[config.mk]
export PLATFORM = asap7
export DESIGN_NAME = bcd_2digit_to_binary
export DESIGN_NICKNAME = d
export VERILOG_FILES = /design/src/rtl/bcd_2digit_to_binary_pkg.sv /design/src/rtl/bcd_digit_adjust.sv /design/src/rtl/bcd_2digit_to_binary.sv
export SDC_FILE = /design/constraint.sdc
export NUM_CORES = 1
export LEC_CHECK = 0
export BUFFER_PORTS_ARGS = -buffer_cell BUFx4_ASAP7_75t_R
export CELL_PAD_IN_SITES_DETAIL_PLACEMENT = 0
export CELL_PAD_IN_SITES_GLOBAL_PLACEMENT = 1
export CORE_ASPECT_RATIO = 1.4
export CORE_UTILIZATION = 43
export CORNER = BC
export DETAILED_ROUTE_END_ITERATION = 6
export HOLD_SLACK_MARGIN = 10.0
export PLACE_DENSITY = 0.78
export SYNTH_ARGS = -nofsm -noshare
export SYNTH_HDL_FRONTEND = slang
export SYNTH_HIERARCHICAL = 1
export SYNTH_MINIMUM_KEEP_SIZE = 0
export SYNTH_SLANG_ARGS = --single-unit
[constraint.sdc]
# times in ps, capacitances in fF
create_clock -name clk -period 470 [get_ports clk]
set_clock_uncertainty 20 [all_clocks]
set_input_delay 94 -clock clk [delete_from_list [all_inputs] [get_ports clk]]
set_output_delay 94 -clock clk [all_outputs]
set_load 2 [all_outputs]
[src/rtl/bcd_2digit_to_binary_pkg.sv]
// Shared constants and state encoding for the two-digit BCD to binary converter.
`timescale 1ns/1ps
package bcd_2digit_to_binary_pkg;

    localparam int BCD_MAX    = 9;
    localparam int NUM_SHIFTS = 7;
    localparam int BIN_W      = 7;
    localparam int DIGIT_W    = 4;
    localparam int NUM_DIGITS = 2;
    localparam int CNT_W      = 3;
    localparam int SR_W       = NUM_DIGITS * DIGIT_W + BIN_W;

    // Reverse double-dabble correction: a digit that reached 8+ after the
    // right shift carried a half-ten in from above, so it is pulled back by 3.
    localparam logic [DIGIT_W-1:0] ADJ_THRESH = 4'd8;
    localparam logic [DIGIT_W-1:0] ADJ_OFFSET = 4'd3;

    typedef enum logic [1:0] {
        IDLE  = 2'd0,
        SHIFT = 2'd1,
        DONE  = 2'd2
    } state_t;

    function automatic logic digit_valid(input logic [DIGIT_W-1:0] digit);
        return digit <= DIGIT_W'(BCD_MAX);
    endfunction

endpackage

[src/rtl/bcd_digit_adjust.sv]
// Per-digit correction step of the reverse double-dabble: x >= 8 ? x - 3 : x.
`timescale 1ns/1ps
module bcd_digit_adjust
    import bcd_2digit_to_binary_pkg::*;
(
    input  logic [3:0] digit_in,
    output logic [3:0] digit_out
);

    assign digit_out = (digit_in >= ADJ_THRESH) ? (digit_in - ADJ_OFFSET) : digit_in;

endmodule

[src/rtl/bcd_2digit_to_binary.sv]
// Sequential two-digit BCD to 7-bit binary converter (reverse double-dabble,
// one shift per clock, seven shifts per conversion).
`timescale 1ns/1ps
module bcd_2digit_to_binary
    import bcd_2digit_to_binary_pkg::*;
(
    input  logic       clk,
    input  logic       rst_n,
    input  logic       start,
    input  logic [3:0] tens,
    input  logic [3:0] ones,
    output logic [6:0] bin,
    output logic       busy,
    output logic       done,
    output logic       err
);

    state_t                          state_reg,  state_next;
    logic [SR_W-1:0]                 shift_reg,  shift_next;
    logic [CNT_W-1:0]                count_reg,  count_next;
    logic [BIN_W-1:0]                bin_reg,    bin_next;
    logic                            done_reg,   done_next;
    logic                            err_reg,    err_next;

    logic [SR_W-1:0]                 shifted;
    logic [NUM_DIGITS*DIGIT_W-1:0]   digits_adj;
    logic [SR_W-1:0]                 adjusted;
    logic                            inputs_valid;

    assign shifted = shift_reg >> 1;

    genvar gi;
    generate
        for (gi = 0; gi < NUM_DIGITS; gi++) begin : g_adj
            bcd_digit_adjust u_adj (
                .digit_in  (shifted[BIN_W + gi*DIGIT_W +: DIGIT_W]),
                .digit_out (digits_adj[gi*DIGIT_W +: DIGIT_W])
            );
        end
    endgenerate

    assign adjusted     = {digits_adj, shifted[BIN_W-1:0]};
    assign inputs_valid = digit_valid(tens) && digit_valid(ones);

    always_comb begin
        state_next = state_reg;
        shift_next = shift_reg;
        count_next = count_reg;
        bin_next   = bin_reg;
        done_next  = 1'b0;
        err_next   = 1'b0;

        case (state_reg)
            IDLE: begin
                if (start) begin
                    if (inputs_valid) begin
                        shift_next = {tens, ones, {BIN_W{1'b0}}};
                        count_next = '0;
                        state_next = SHIFT;
                    end else begin
                        // Bad digits skip the datapath; bin keeps its last result.
                        state_next = DONE;
                        done_next  = 1'b1;
                        err_next   = 1'b1;
                    end
                end
            end

            SHIFT: begin
                shift_next = adjusted;
                count_next = count_reg + 3'd1;
                if (count_reg == CNT_W'(NUM_SHIFTS - 1)) begin
                    count_next = '0;
                    bin_next   = adjusted[BIN_W-1:0];
                    state_next = DONE;
                    done_next  = 1'b1;
                end
            end

            DONE: begin
                state_next = IDLE;
            end

            default: begin
                state_next = IDLE;
            end
        endcase
    end

    always_ff @(posedge clk or negedge rst_n) begin
        if (!rst_n) begin
            state_reg <= IDLE;
            shift_reg <= '0;
            count_reg <= '0;
            bin_reg   <= '0;
            done_reg  <= 1'b0;
            err_reg   <= 1'b0;
        end else begin
            state_reg <= state_next;
            shift_reg <= shift_next;
            count_reg <= count_next;
            bin_reg   <= bin_next;
            done_reg  <= done_next;
            err_reg   <= err_next;
        end
    end

    assign bin  = bin_reg;
    assign busy = (state_reg == SHIFT);
    assign done = done_reg;
    assign err  = err_reg;

endmodule

# ---- Word level (Yosys, flattened, before mapping)
# Cells that the tools add are included.
dict set report op_classes {
  add_sub_neg 3
  magnitude_cmp 4
  eq_ne 5
  mux 18
  n_reduce_logical 6
}
# op count
set op_table {}
lappend op_table {{15-bit 2-to-1 mux} 2}
lappend op_table {{15-bit one-hot mux with 2 select lines} 1}
lappend op_table {{3-bit 2-to-1 mux} 3}
lappend op_table {{4-bit less-or-equal comparator, second input constant} 2}
lappend op_table {{4-bit 2-to-1 mux} 2}
lappend op_table {{2-bit 2-to-1 mux} 3}
lappend op_table {{3-bit one-hot mux with 2 select lines} 1}
lappend op_table {{3-bit by 4-bit >= comparator with 1-bit output, second input constant} 1}
lappend op_table {{4-bit >= comparator, second input constant} 1}
lappend op_table {{1-bit 2-to-1 mux} 4}
lappend op_table {{2-bit != test, second input constant} 2}
lappend op_table {{2-bit one-hot mux with 2 select lines} 1}
lappend op_table {{2-bit AND reduction} 2}
lappend op_table {{3-bit by 2-bit subtractor with 4-bit output, second input constant} 1}
lappend op_table {{4-bit by 2-bit subtractor with 4-bit output, second input constant} 1}
lappend op_table {{3-bit by 1-bit adder with 3-bit output, second input constant} 1}
lappend op_table {{3-bit equality test, second input constant} 1}
lappend op_table {{3-bit AND reduction} 1}
lappend op_table {{2-bit by 1-bit equality test with 1-bit output, second input constant} 1}
lappend op_table {{2-bit zero test} 1}
lappend op_table {{2-bit by 1-bit != test with 1-bit output, second input constant} 1}
lappend op_table {{1-bit one-hot mux with 2 select lines} 1}
lappend op_table {{2-bit nonzero test} 1}
lappend op_table {{1-bit logical AND} 1}
dict set report totals {
  reg_bits 29
  output_inout_bits 10
  elab_cells 42
}

# ---- Longest topological paths before layout
# Gate-level depths: netlist of run 1.
dict set report logic_depth {
  ltp_word 5
  depth_mapped 7
}

# ---- By module
# Netlist of run 1, hierarchy kept.
# module instances cells_each area_each_um2
set by_module_without_submodules {}
lappend by_module_without_submodules {bcd_2digit_to_binary 1 129 20.689}
lappend by_module_without_submodules {bcd_digit_adjust 2 8 0.919}

# ---- Worst setup path before layout of run 1
# No wires, ideal clock.
dict set report synth_path {
  path_type {input -> register}
  start {input tens[2]}
  end {register shift_reg[10]}
  setup_time_ps 15.6
  arrival_ps 186.1
  t_required_ps 434.4
  setup_slack_ps 248.3
  stages 5
  n_path_buf 1
  path_cell_list {OA21x2 > OR3x2 > AO21x2 > BUFx12f > AOI22x1}
}
dict set report synth_via {
  elab_chain_cells 4
}
# element line
set synth_rtl {}
lappend synth_rtl {{start, declared} bcd_2digit_to_binary.sv:10} ;# input logic [3:0] tens,
lappend synth_rtl {{4-bit less-or-equal comparator} bcd_2digit_to_binary_pkg.sv:25} ;# return digit <= DIGIT_W'(BCD_MAX);
lappend synth_rtl {{1-bit logical AND} bcd_2digit_to_binary.sv:43} ;# assign inputs_valid = digit_valid(tens) && digit_valid(ones);
lappend synth_rtl {{2-bit != test (no source line)} --}
lappend synth_rtl {{3-bit AND reduction (no source line)} --}
lappend synth_rtl {{end signal, assigned} bcd_2digit_to_binary.sv:100} ;# shift_reg <= shift_next;
lappend synth_rtl {{end, declared} bcd_2digit_to_binary.sv:19} ;# logic [SR_W-1:0] shift_reg, shift_next;
# Every way passes these cells.
# A chain may end at the register's enable or synchronous reset.

# ---- Worst setup path in the final report of run 1
dict set report layout_path {
  start {register state_reg[0]}
  end {output busy}
}
dict set report layout_via {
  elab_chain_cells 1
}
# element line
set layout_rtl {}
lappend layout_rtl {{start, declared} bcd_2digit_to_binary.sv:18} ;# state_t state_reg, state_next;
lappend layout_rtl {{start signal, assigned} bcd_2digit_to_binary.sv:99} ;# state_reg <= state_next;
lappend layout_rtl {{2-bit by 1-bit equality test with 1-bit output} bcd_2digit_to_binary.sv:109} ;# assign busy = (state_reg == SHIFT);
lappend layout_rtl {{end, declared} bcd_2digit_to_binary.sv:13} ;# output logic busy,
# Every way passes these cells.

==> impl_metrics.toml, run 1 <==
[outcome]
status = "finished, final reports clean"

[power_and_ir_drop]
power.leakage_nw = 11.5
p_total_w = 0.000526
irDropWorstVdd_mv = 2.64
p_per_area_mw_per_mm2 = 19200

[sta]
relSlewSlack_pct = 72.5
timing.final.crit_share_pct = 68.7
max_freq_ghz = 3.10
max_slew.worst_pin.slew_ps = 88.1
period_needed_ps = 323
finalMaxSlewViolations = 0
setup_viol = 0
final_hold_viol_count = 0
rsz0062_at_grt = "false"
finalSetupTns_ps = 0
fin_hold_ws_ps = 18.2

[setup_path]
end_kind = "output port"
path_class = "flop to output port"
worstSetupStartpointType = "flop"
worstReg2RegStart = "state_reg[0]"
rr_worst_depth = 5
rrSetupSlack_ps = 223
required_ps = 356
r2r_end = "state_reg[1]"
path_max_fanout = 15
cp_data_arrival_time_ps = 209

[place]
io_buffers = 20
dp_hpwl_microns = 293
place_congestion = 0.516
placed_cell_area_sq_um = 27.0
dp_cells = 251

[hold_path]
worstHoldPathCells = 1
min-delay-start = "shift_reg[9]"
holdPathEnd = "shift_reg[9]"
min-delay-path-class = "flop to flop"

[synth]
seq_area_frac_synth_pct = 47.1
ys_warn_count = 34
syn_avg_cell_area_sq_um = 0.155
synth_seq_cells = 28
synthDistinctLibCells = 31
synth_cells = 145
syn_area_sq_um = 22.5

[detailed_routing]
num_vias = 1412
vias_per_cell = 5.54
avgRoutedWirePerCell_microns = 1.48
dr.first_iter.drc_count = 64
routed_wl_microns = 378
ant_nets = 0
drc_errors = 0
dr.pass1.iters = 2

[global_route]
grt_pass1_vias = 1377
overflow = 0
grt_usage_pct = 5.76
grt_pass1_wl_microns = 639
grt_max_degree = 29

[clock_tree]
cts_max_path_buffers = 2
cts_max_level = 1
numCtsBuffers = 3
cts_tree = "done"
ctsHoldBuffers = 0
clock_latency_ps = 37
cts_setup_buffers = 0
root_buffer = "BUFx2"
cts_sinks = 28
clk_pin_slew_ps = 33
cts_resized = 0

[floorplan]
coreArea_sq_um = 50.6
fp.dieH_microns = 10.6
io_pins = 21
rows = 31
start_util_pct = 44.5
fp.dieArea_sq_um = 85.7
die_width_microns = 8.12

[final_layout]
synthToLayoutAreaGrowth_pct = 21.7
nets = 205
fin_area_sq_um = 27.4
nFillCells = 276
mostFrequentLayoutCells = "28 x DFFASRHQNx1, 28 x TIEHIx1, 21 x INVx1"
multi_input_area_sq_um = 10.0
largest_reg_flops = 14
stdcell_count = 255
drive_gt1_share_pct = 28.5
insertedDiodeCount = 0
ff_latch_area_sq_um = 10.6

[flow_run]
cap_viol_max_count = 0
## cell usage after synthesis
cell         instances  area share (%)
BUFx12f              1             1.2
AND3x1              12             4.7
OAI22x1              6             3.9
INVx1               21             4.1
OA211x2              1            0.52
OAI21x1              1            0.52
XNOR2x1              2             1.6
NOR2x1               1            0.39
AO21x1               6             2.3
AOI21x1              8             4.1
NAND2x2              1            0.65
TIELOx1              1            0.19
NOR2x2               1            0.65
XOR2x2               2             1.4
BUFx3                2            0.78
AOI22x1              8             5.2
XNOR2x2              2             1.4
OA21x2               3             1.4
AO32x1               1            0.52
OR3x2                1            0.45
NAND2x1              2            0.78
AND2x2              10             3.9
AOI211x1             9             7.0
OR5x1                1            0.52
AO21x2               4             1.8
DFFASRHQNx1         28              47
INVx3                1            0.32
TIEHIx1              1            0.19
OR2x2                2            0.78
INVx2                3            0.78
BUFx2                3            0.97
## power by group
group,switching (W),total [W],internal [W]
Clock,0.0000264,0.0000448,0.0000184
Sequential,0.0000445,0.000193,0.000148
Combinational,0.000147,0.000288,0.000141
Total,0.000218,0.000526,0.000308
## logic make-up (layout without fill, tap and decap cells)
family                 after synthesis  after routing  share of synthesized area, %
AO/OA/AOI/OAI                       47             47                          27.2
AND/OR/NAND/NOR                     31             31                          12.8
buffers and inverters               31             49                          8.09
flip-flops                          28             28                          47.1
XOR/XNOR                             6              6                          4.40
other                                2             32                         0.388
## routing by layer
layer	track usage, %	wire length [microns]	vias to the layer above	part of all wire (%)
M3	13.2	215	66	57
M2	11.3	127	786	34
M7	0	0	-	0
M6	0	0	0	0
M1	-	-	550	-
M5	1.66	7	0	1.9
M4	1.68	28	10	7.4
## final cells by class
class	instances	area share, %
clock buffer	4	1.44
inverter	25	4.25
tap	62	6.59
tie	32	5.10
sequential	28	38.7
multi-input combinational	84	36.5
timing repair buffer	20	7.44
## metrics by stage
step	setup WS, ps	util, %
after floorplan	248	-
after global placement	199	53.4
after detailed placement	195	53.4
after CTS	149	54.2
after global routing	138	54.2
final	147	54.2
## worst max-delay path, stage by stage (launching register included)
cell and delay (ps):
DFFASRHQNx1 65, INVx2 26, NAND2x2 41, INVx3 13, BUFx4 23
## worst max path at each step
stage	from	end	slack (ps)
5_1_grt	state_reg[0]	busy	138
4_1_cts	state_reg[0]	busy	149
3_5_place_dp	state_reg[0]	busy	195
3_3_place_gp	state_reg[0]	busy	199
2_1_floorplan	tens[2]	shift_reg[10]	248
6_report	state_reg[0]	busy	147
No activity file was read; power rests on OpenSTA's default activity.
==> run 2, diff against run 1 <==
clock period = 310 ps   (was 470 ps; I/O delays follow)
==> impl_metrics.toml, run 2 (synthesized netlist as in run 1, its figures left out) <==
[power_and_ir_drop]
comb_power_share_pct = 56.1
pwr-share-clk_pct = 6.6
p_per_area_mw_per_mm2 = 28600
switching_power_w = 0.000329
seq_power_share_pct = 37.4
irDropWorstVdd_mv = 4.71
power.leakage_nw = 11.4
sw_frac_of_total_pct = 42.1
p_int_w = 0.000452

[setup_path]
worstSetupStartpointType = "flop"
end_kind = "output port"
path_max_fanout = 15
required_ps = 228
path_class = "flop to output port"
cp_data_arrival_time_ps = 208

[detailed_routing]
vias_per_cell = 5.58
drc_errors = 0
num_vias = 1422
dr.pass1.iters = 3
ant_nets = 0
dr.first_iter.drc_count = 19
avgRoutedWirePerCell_microns = 1.50
routed_wl_microns = 382

[final_layout]
drive_gt1_share_pct = 28.5
ff_latch_area_sq_um = 10.6
largest_reg_flops = 14
final_util_pct = 54.0
nFillCells = 274
fin_area_sq_um = 27.3
nets = 206
multi_input_area_sq_um = 10.0
synthToLayoutAreaGrowth_pct = 21.3
stdcell_count = 255
insertedDiodeCount = 0
mostFrequentLayoutCells = "28 x DFFASRHQNx1, 28 x TIEHIx1, 21 x INVx1"

[place]
io_buffers = 20
dp_hpwl_microns = 301
place_congestion = 0.501
dp_cells = 251
placed_cell_area_sq_um = 27.0

[clock_tree]
numCtsBuffers = 3
cts_sinks = 28
root_buffer = "BUFx2"
cts_setup_buffers = 0
cts_max_path_buffers = 2
clock_latency_ps = 37
clk_pin_slew_ps = 31
cts_max_level = 1
cts_tree = "done"

[floorplan]
fp.dieH_microns = 10.6
rows = 31
io_pins = 21
coreArea_sq_um = 50.6
fp.dieArea_sq_um = 85.7
start_util_pct = 44.5
die_width_microns = 8.12

[sta]
rsz0062_at_grt = "false"
finalSetupTns_ps = 0
finalMaxSlewViolations = 0
relSlewSlack_pct = 73.1
final_hold_viol_count = 0
max_slew.worst_pin.slew_ps = 86.2
period_needed_ps = 290
timing.final.crit_share_pct = 93.6
max_freq_ghz = 3.45
setup_viol = 0

[flow_run]
cap_viol_max_count = 0

[hold_path]
min-delay-path-class = "flop to flop"

[global_route]
overflow = 0
grt_pass1_wl_microns = 648
grt_max_degree = 29
grt_usage_pct = 5.94
grt_pass1_vias = 1418

[outcome]
status = "finished, final reports clean"
[run 2: timing repair]
| item | 4_1_cts | 5_1_grt |
|---|---|---|
| hold buffers | 1 | 0 |
| resized for setup | 0 | 0 |
| endpoints found under the hold margin | 16 | 0 |
| setup endpoints to repair | 0 | 0 |
[run 2: path summary, 6_finish.rpt]
check                              start             to  slack [ps]  depth (start not counted)
setup reg to reg            state_reg[0]   state_reg[1]          62                          5
max in group asynchronous          rst_n   count_reg[0]         234                          2
hold / removal             shift_reg[12]  shift_reg[12]          18                          1
min in group asynchronous          rst_n   shift_reg[9]          20                          2
setup / recovery            state_reg[0]           busy          20                          4
hold reg to reg            shift_reg[12]  shift_reg[12]          18                          1
[run 2: stage by stage]
stage / hold slack (ps) / worst slack [ps] / total power (W)
after floorplan: 17.1 / 120 / 0.000673
after global placement: 18.4 / 72.2 / 0.000728
after detailed placement: 18.5 / 68.8 / 0.000735
after CTS: 18.1 / 21.9 / 0.000786
after global routing: 18.7 / 9.73 / 0.000812
final: 18.1 / 19.8 / 0.000782
[run 2: layout make-up]
| class | instances | area share (%) |
|---|---|---|
| Tap cell | 62 | 6.62 |
| Timing Repair Buffer | 21 | 7.74 |
| Inverter | 25 | 4.27 |
| Multi-Input combinational cell | 84 | 36.6 |
| Clock buffer | 3 | 0.800 |
| Tie cell | 32 | 5.12 |
| Sequential cell | 28 | 38.8 |
[run 2: worst max-delay path, cell delays in order, from the launching register on]
cell and delay (ps):
DFFASRHQNx1 65, INVx2 26, NAND2x2 41, INVx3 12, BUFx4 22
[run 2: power groups by stage]
stage | Combinational [W] | Clock [W] | Sequential, W
2_1_floorplan | 0.000387 | 0 | 0.000286
4_1_cts | 0.000440 | 0.0000533 | 0.000293
5_1_grt | 0.000459 | 0.0000560 | 0.000297
6_report | 0.000438 | 0.0000515 | 0.000292
3_3_place_gp | 0.000433 | 0 | 0.000295
3_5_place_dp | 0.000438 | 0 | 0.000297
[run 2: layer usage]
metal	global-route usage [%]	wire (microns)	vias up
M7	0	0	-
M6	0	0	0
M5	2.11	10	0
M4	1.68	25	11
M3	13.6	216	58
M2	11.3	129	801
M1	-	-	552
==> run 3, diff against run 2 <==
ABC_AREA = 1   (was unset)
GPL_ROUTABILITY_DRIVEN = 1   (was unset)
PLACE_DENSITY = 0.77   (was 0.78)
==> impl_metrics.toml, run 3 <==
[outcome]
status = "finished, final reports clean"

[power_and_ir_drop]
power.leakage_nw = 13.9
irDropWorstVdd_mv = 3.86
p_total_w = 0.000810
p_per_area_mw_per_mm2 = 26800

[sta]
timing.final.crit_share_pct = 86.2
max_freq_ghz = 3.74
finalMaxSlewViolations = 0
final_hold_viol_count = 0
max_slew.worst_pin.slew_ps = 73.5
rsz0062_at_grt = "false"
finalSetupTns_ps = 0
relSlewSlack_pct = 77.0
setup_viol = 0
period_needed_ps = 267

[place]
io_buffers = 20
place_congestion = 0.484
dp_hpwl_microns = 319

[global_route]
grt_pass1_vias = 1578
grt_max_degree = 29
grt_usage_pct = 5.66
top_usage_layer = "M3"
overflow = 0
m4_usage_pct = 1.83
use_m2_pct = 11.4
grt_pass1_wl_microns = 685
m3_usage_pct = 12.8

[final_layout]
insertedDiodeCount = 0
mostFrequentLayoutCells = "49 x OAI21x1, 28 x DFFASRHQNx1, 28 x TIEHIx1"
largest_reg_flops = 14
drive_gt1_share_pct = 26.7
nets = 233
synthToLayoutAreaGrowth_pct = 20.0
layout_commonest_cell = "OAI21x1"

[detailed_routing]
vias_per_cell = 5.24
avgRoutedWirePerCell_microns = 1.33
routed_wl_microns = 381
dr.pass1.iters = 2
ant_nets = 0
dr.first_iter.drc_count = 22
num_vias = 1503
drc_errors = 0

[floorplan]
io_pins = 21
fp.dieH_microns = 11.1
fp.dieArea_sq_um = 93.6
start_util_pct = 44.0
rows = 33
die_width_microns = 8.47
coreArea_sq_um = 57.3

[hold_path]
min-delay-start = "shift_reg[7]"
holdPathEnd = "bin[6]"
min-delay-path-class = "flop to flop"
worstHoldPathCells = 1

[synth]
synth_area_leaders = "DFFASRHQNx1 42%, OAI21x1 23%, NAND2x2 5.8%"
ys_warn_count = 34
synthDistinctLibCells = 25
syn_avg_cell_area_sq_um = 0.148
synth_compound_area_share_pct = 28.2
yosys.area_share.simple_pct = 16.9
synth_comb_area_leader = "compound AO/OA/AOI/OAI gates"
ys_dominant_reg_cell = "DFFASRHQNx1"
async_reset_ff_share_pct = 100
synth_seq_cells = 28
synth_cells = 170
syn_area_sq_um = 25.2
synth_largest_area_cell = "DFFASRHQNx1"
synth_most_common_cell = "OAI21x1"
yosys.area_share.xor_xnor_pct = 3.30
ys_top_cells_by_count = "49 x OAI21x1, 28 x DFFASRHQNx1, 23 x INVx1"
seq_area_frac_synth_pct = 42.2
synth.top_cell.area_share_pct = 42.2
synthAdderAreaFrac_pct = 0

[flow_run]
cap_viol_max_count = 0

[setup_path]
critPathLaunch = "state_reg[1]"
worstSetupStartpointType = "flop"
path_class = "flop to output port"
rrSetupSlack_ps = 87
cp_data_arrival_time_ps = 185
path_max_fanout = 11
rr_worst_depth = 5
worstReg2RegStart = "state_reg[1]"
r2r_end = "bin[1]"
end_kind = "output port"
required_ps = 228

[clock_tree]
cts_tree = "done"
clk_pin_slew_ps = 35
root_buffer = "BUFx2"
cts_resized = 0
cts_sinks = 28
numCtsBuffers = 3
clock_latency_ps = 39
cts_max_path_buffers = 2
cts_max_level = 1
-- run 3: critical path, cell delays in order, from the launching register on --
cell and delay, ps:
DFFASRHQNx1 74, INVx1 23, NOR2x2 20, BUFx4 28
-- run 3: cell families (layout without fill, tap and decap cells) --
logic type	after synthesis	in the layout
xor gates and xnor gates	5	5
other	2	31
buffers and inverters	34	56
AOI/OAI and AO/OA	63	63
DFF	28	28
and+or+nand+nor	38	38
-- run 3: worst max-delay path by stage --
stage | endpoint | cells after the start
5_1_grt | busy | 3
2_1_floorplan | shift_reg[10] | 5
4_1_cts | busy | 3
3_3_place_gp | busy | 3
3_5_place_dp | busy | 3
6_report | busy | 3
-- run 3: where the power goes --
part           internal [W]   total, W  switching, W
logic              0.000192   0.000487      0.000295
clock network     0.0000279  0.0000680     0.0000401
registers          0.000207   0.000255     0.0000485
total              0.000426   0.000810      0.000384
-- run 3: per-stage QoR --
step	std cells	util [%]	setup WS [ps]	cell area [sq um]	hold WS [ps]
2_1_floorplan	199	-	132	26.4	16.9
3_3_place_gp	282	51.9	90.7	29.7	17.8
3_5_place_dp	282	51.9	89.5	29.7	17.8
4_1_cts	287	52.8	41.7	30.2	18.2
5_1_grt	287	52.8	36.5	30.2	19.0
6_report	287	52.8	42.9	30.2	17.5
-- run 3: what timing repair did --
item / 4_1_cts / 5_1_grt
hold endpoints to repair: 28 / 0
hold buffers: 1 / 0
setup buffers: 0 / 0
setup endpoints to repair: 0 / 0
-- run 3: layout make-up --
class                   instances  area (sq um)
flip-flops and latches         28          10.6
tie cells                      31          1.36
multi-input cells             106          12.2
repair buffers                 23          2.29
fillers                       311          27.0
inverters                      29          1.44
clock buffers                   4         0.394
well taps                      66          1.92
-- run 3: per-layer routing --
layer,routed length (microns),up-vias
M1,-,607
M4,24,8
M2,136,850
M7,0,-
M6,0,0
M5,4,0
M3,216,38
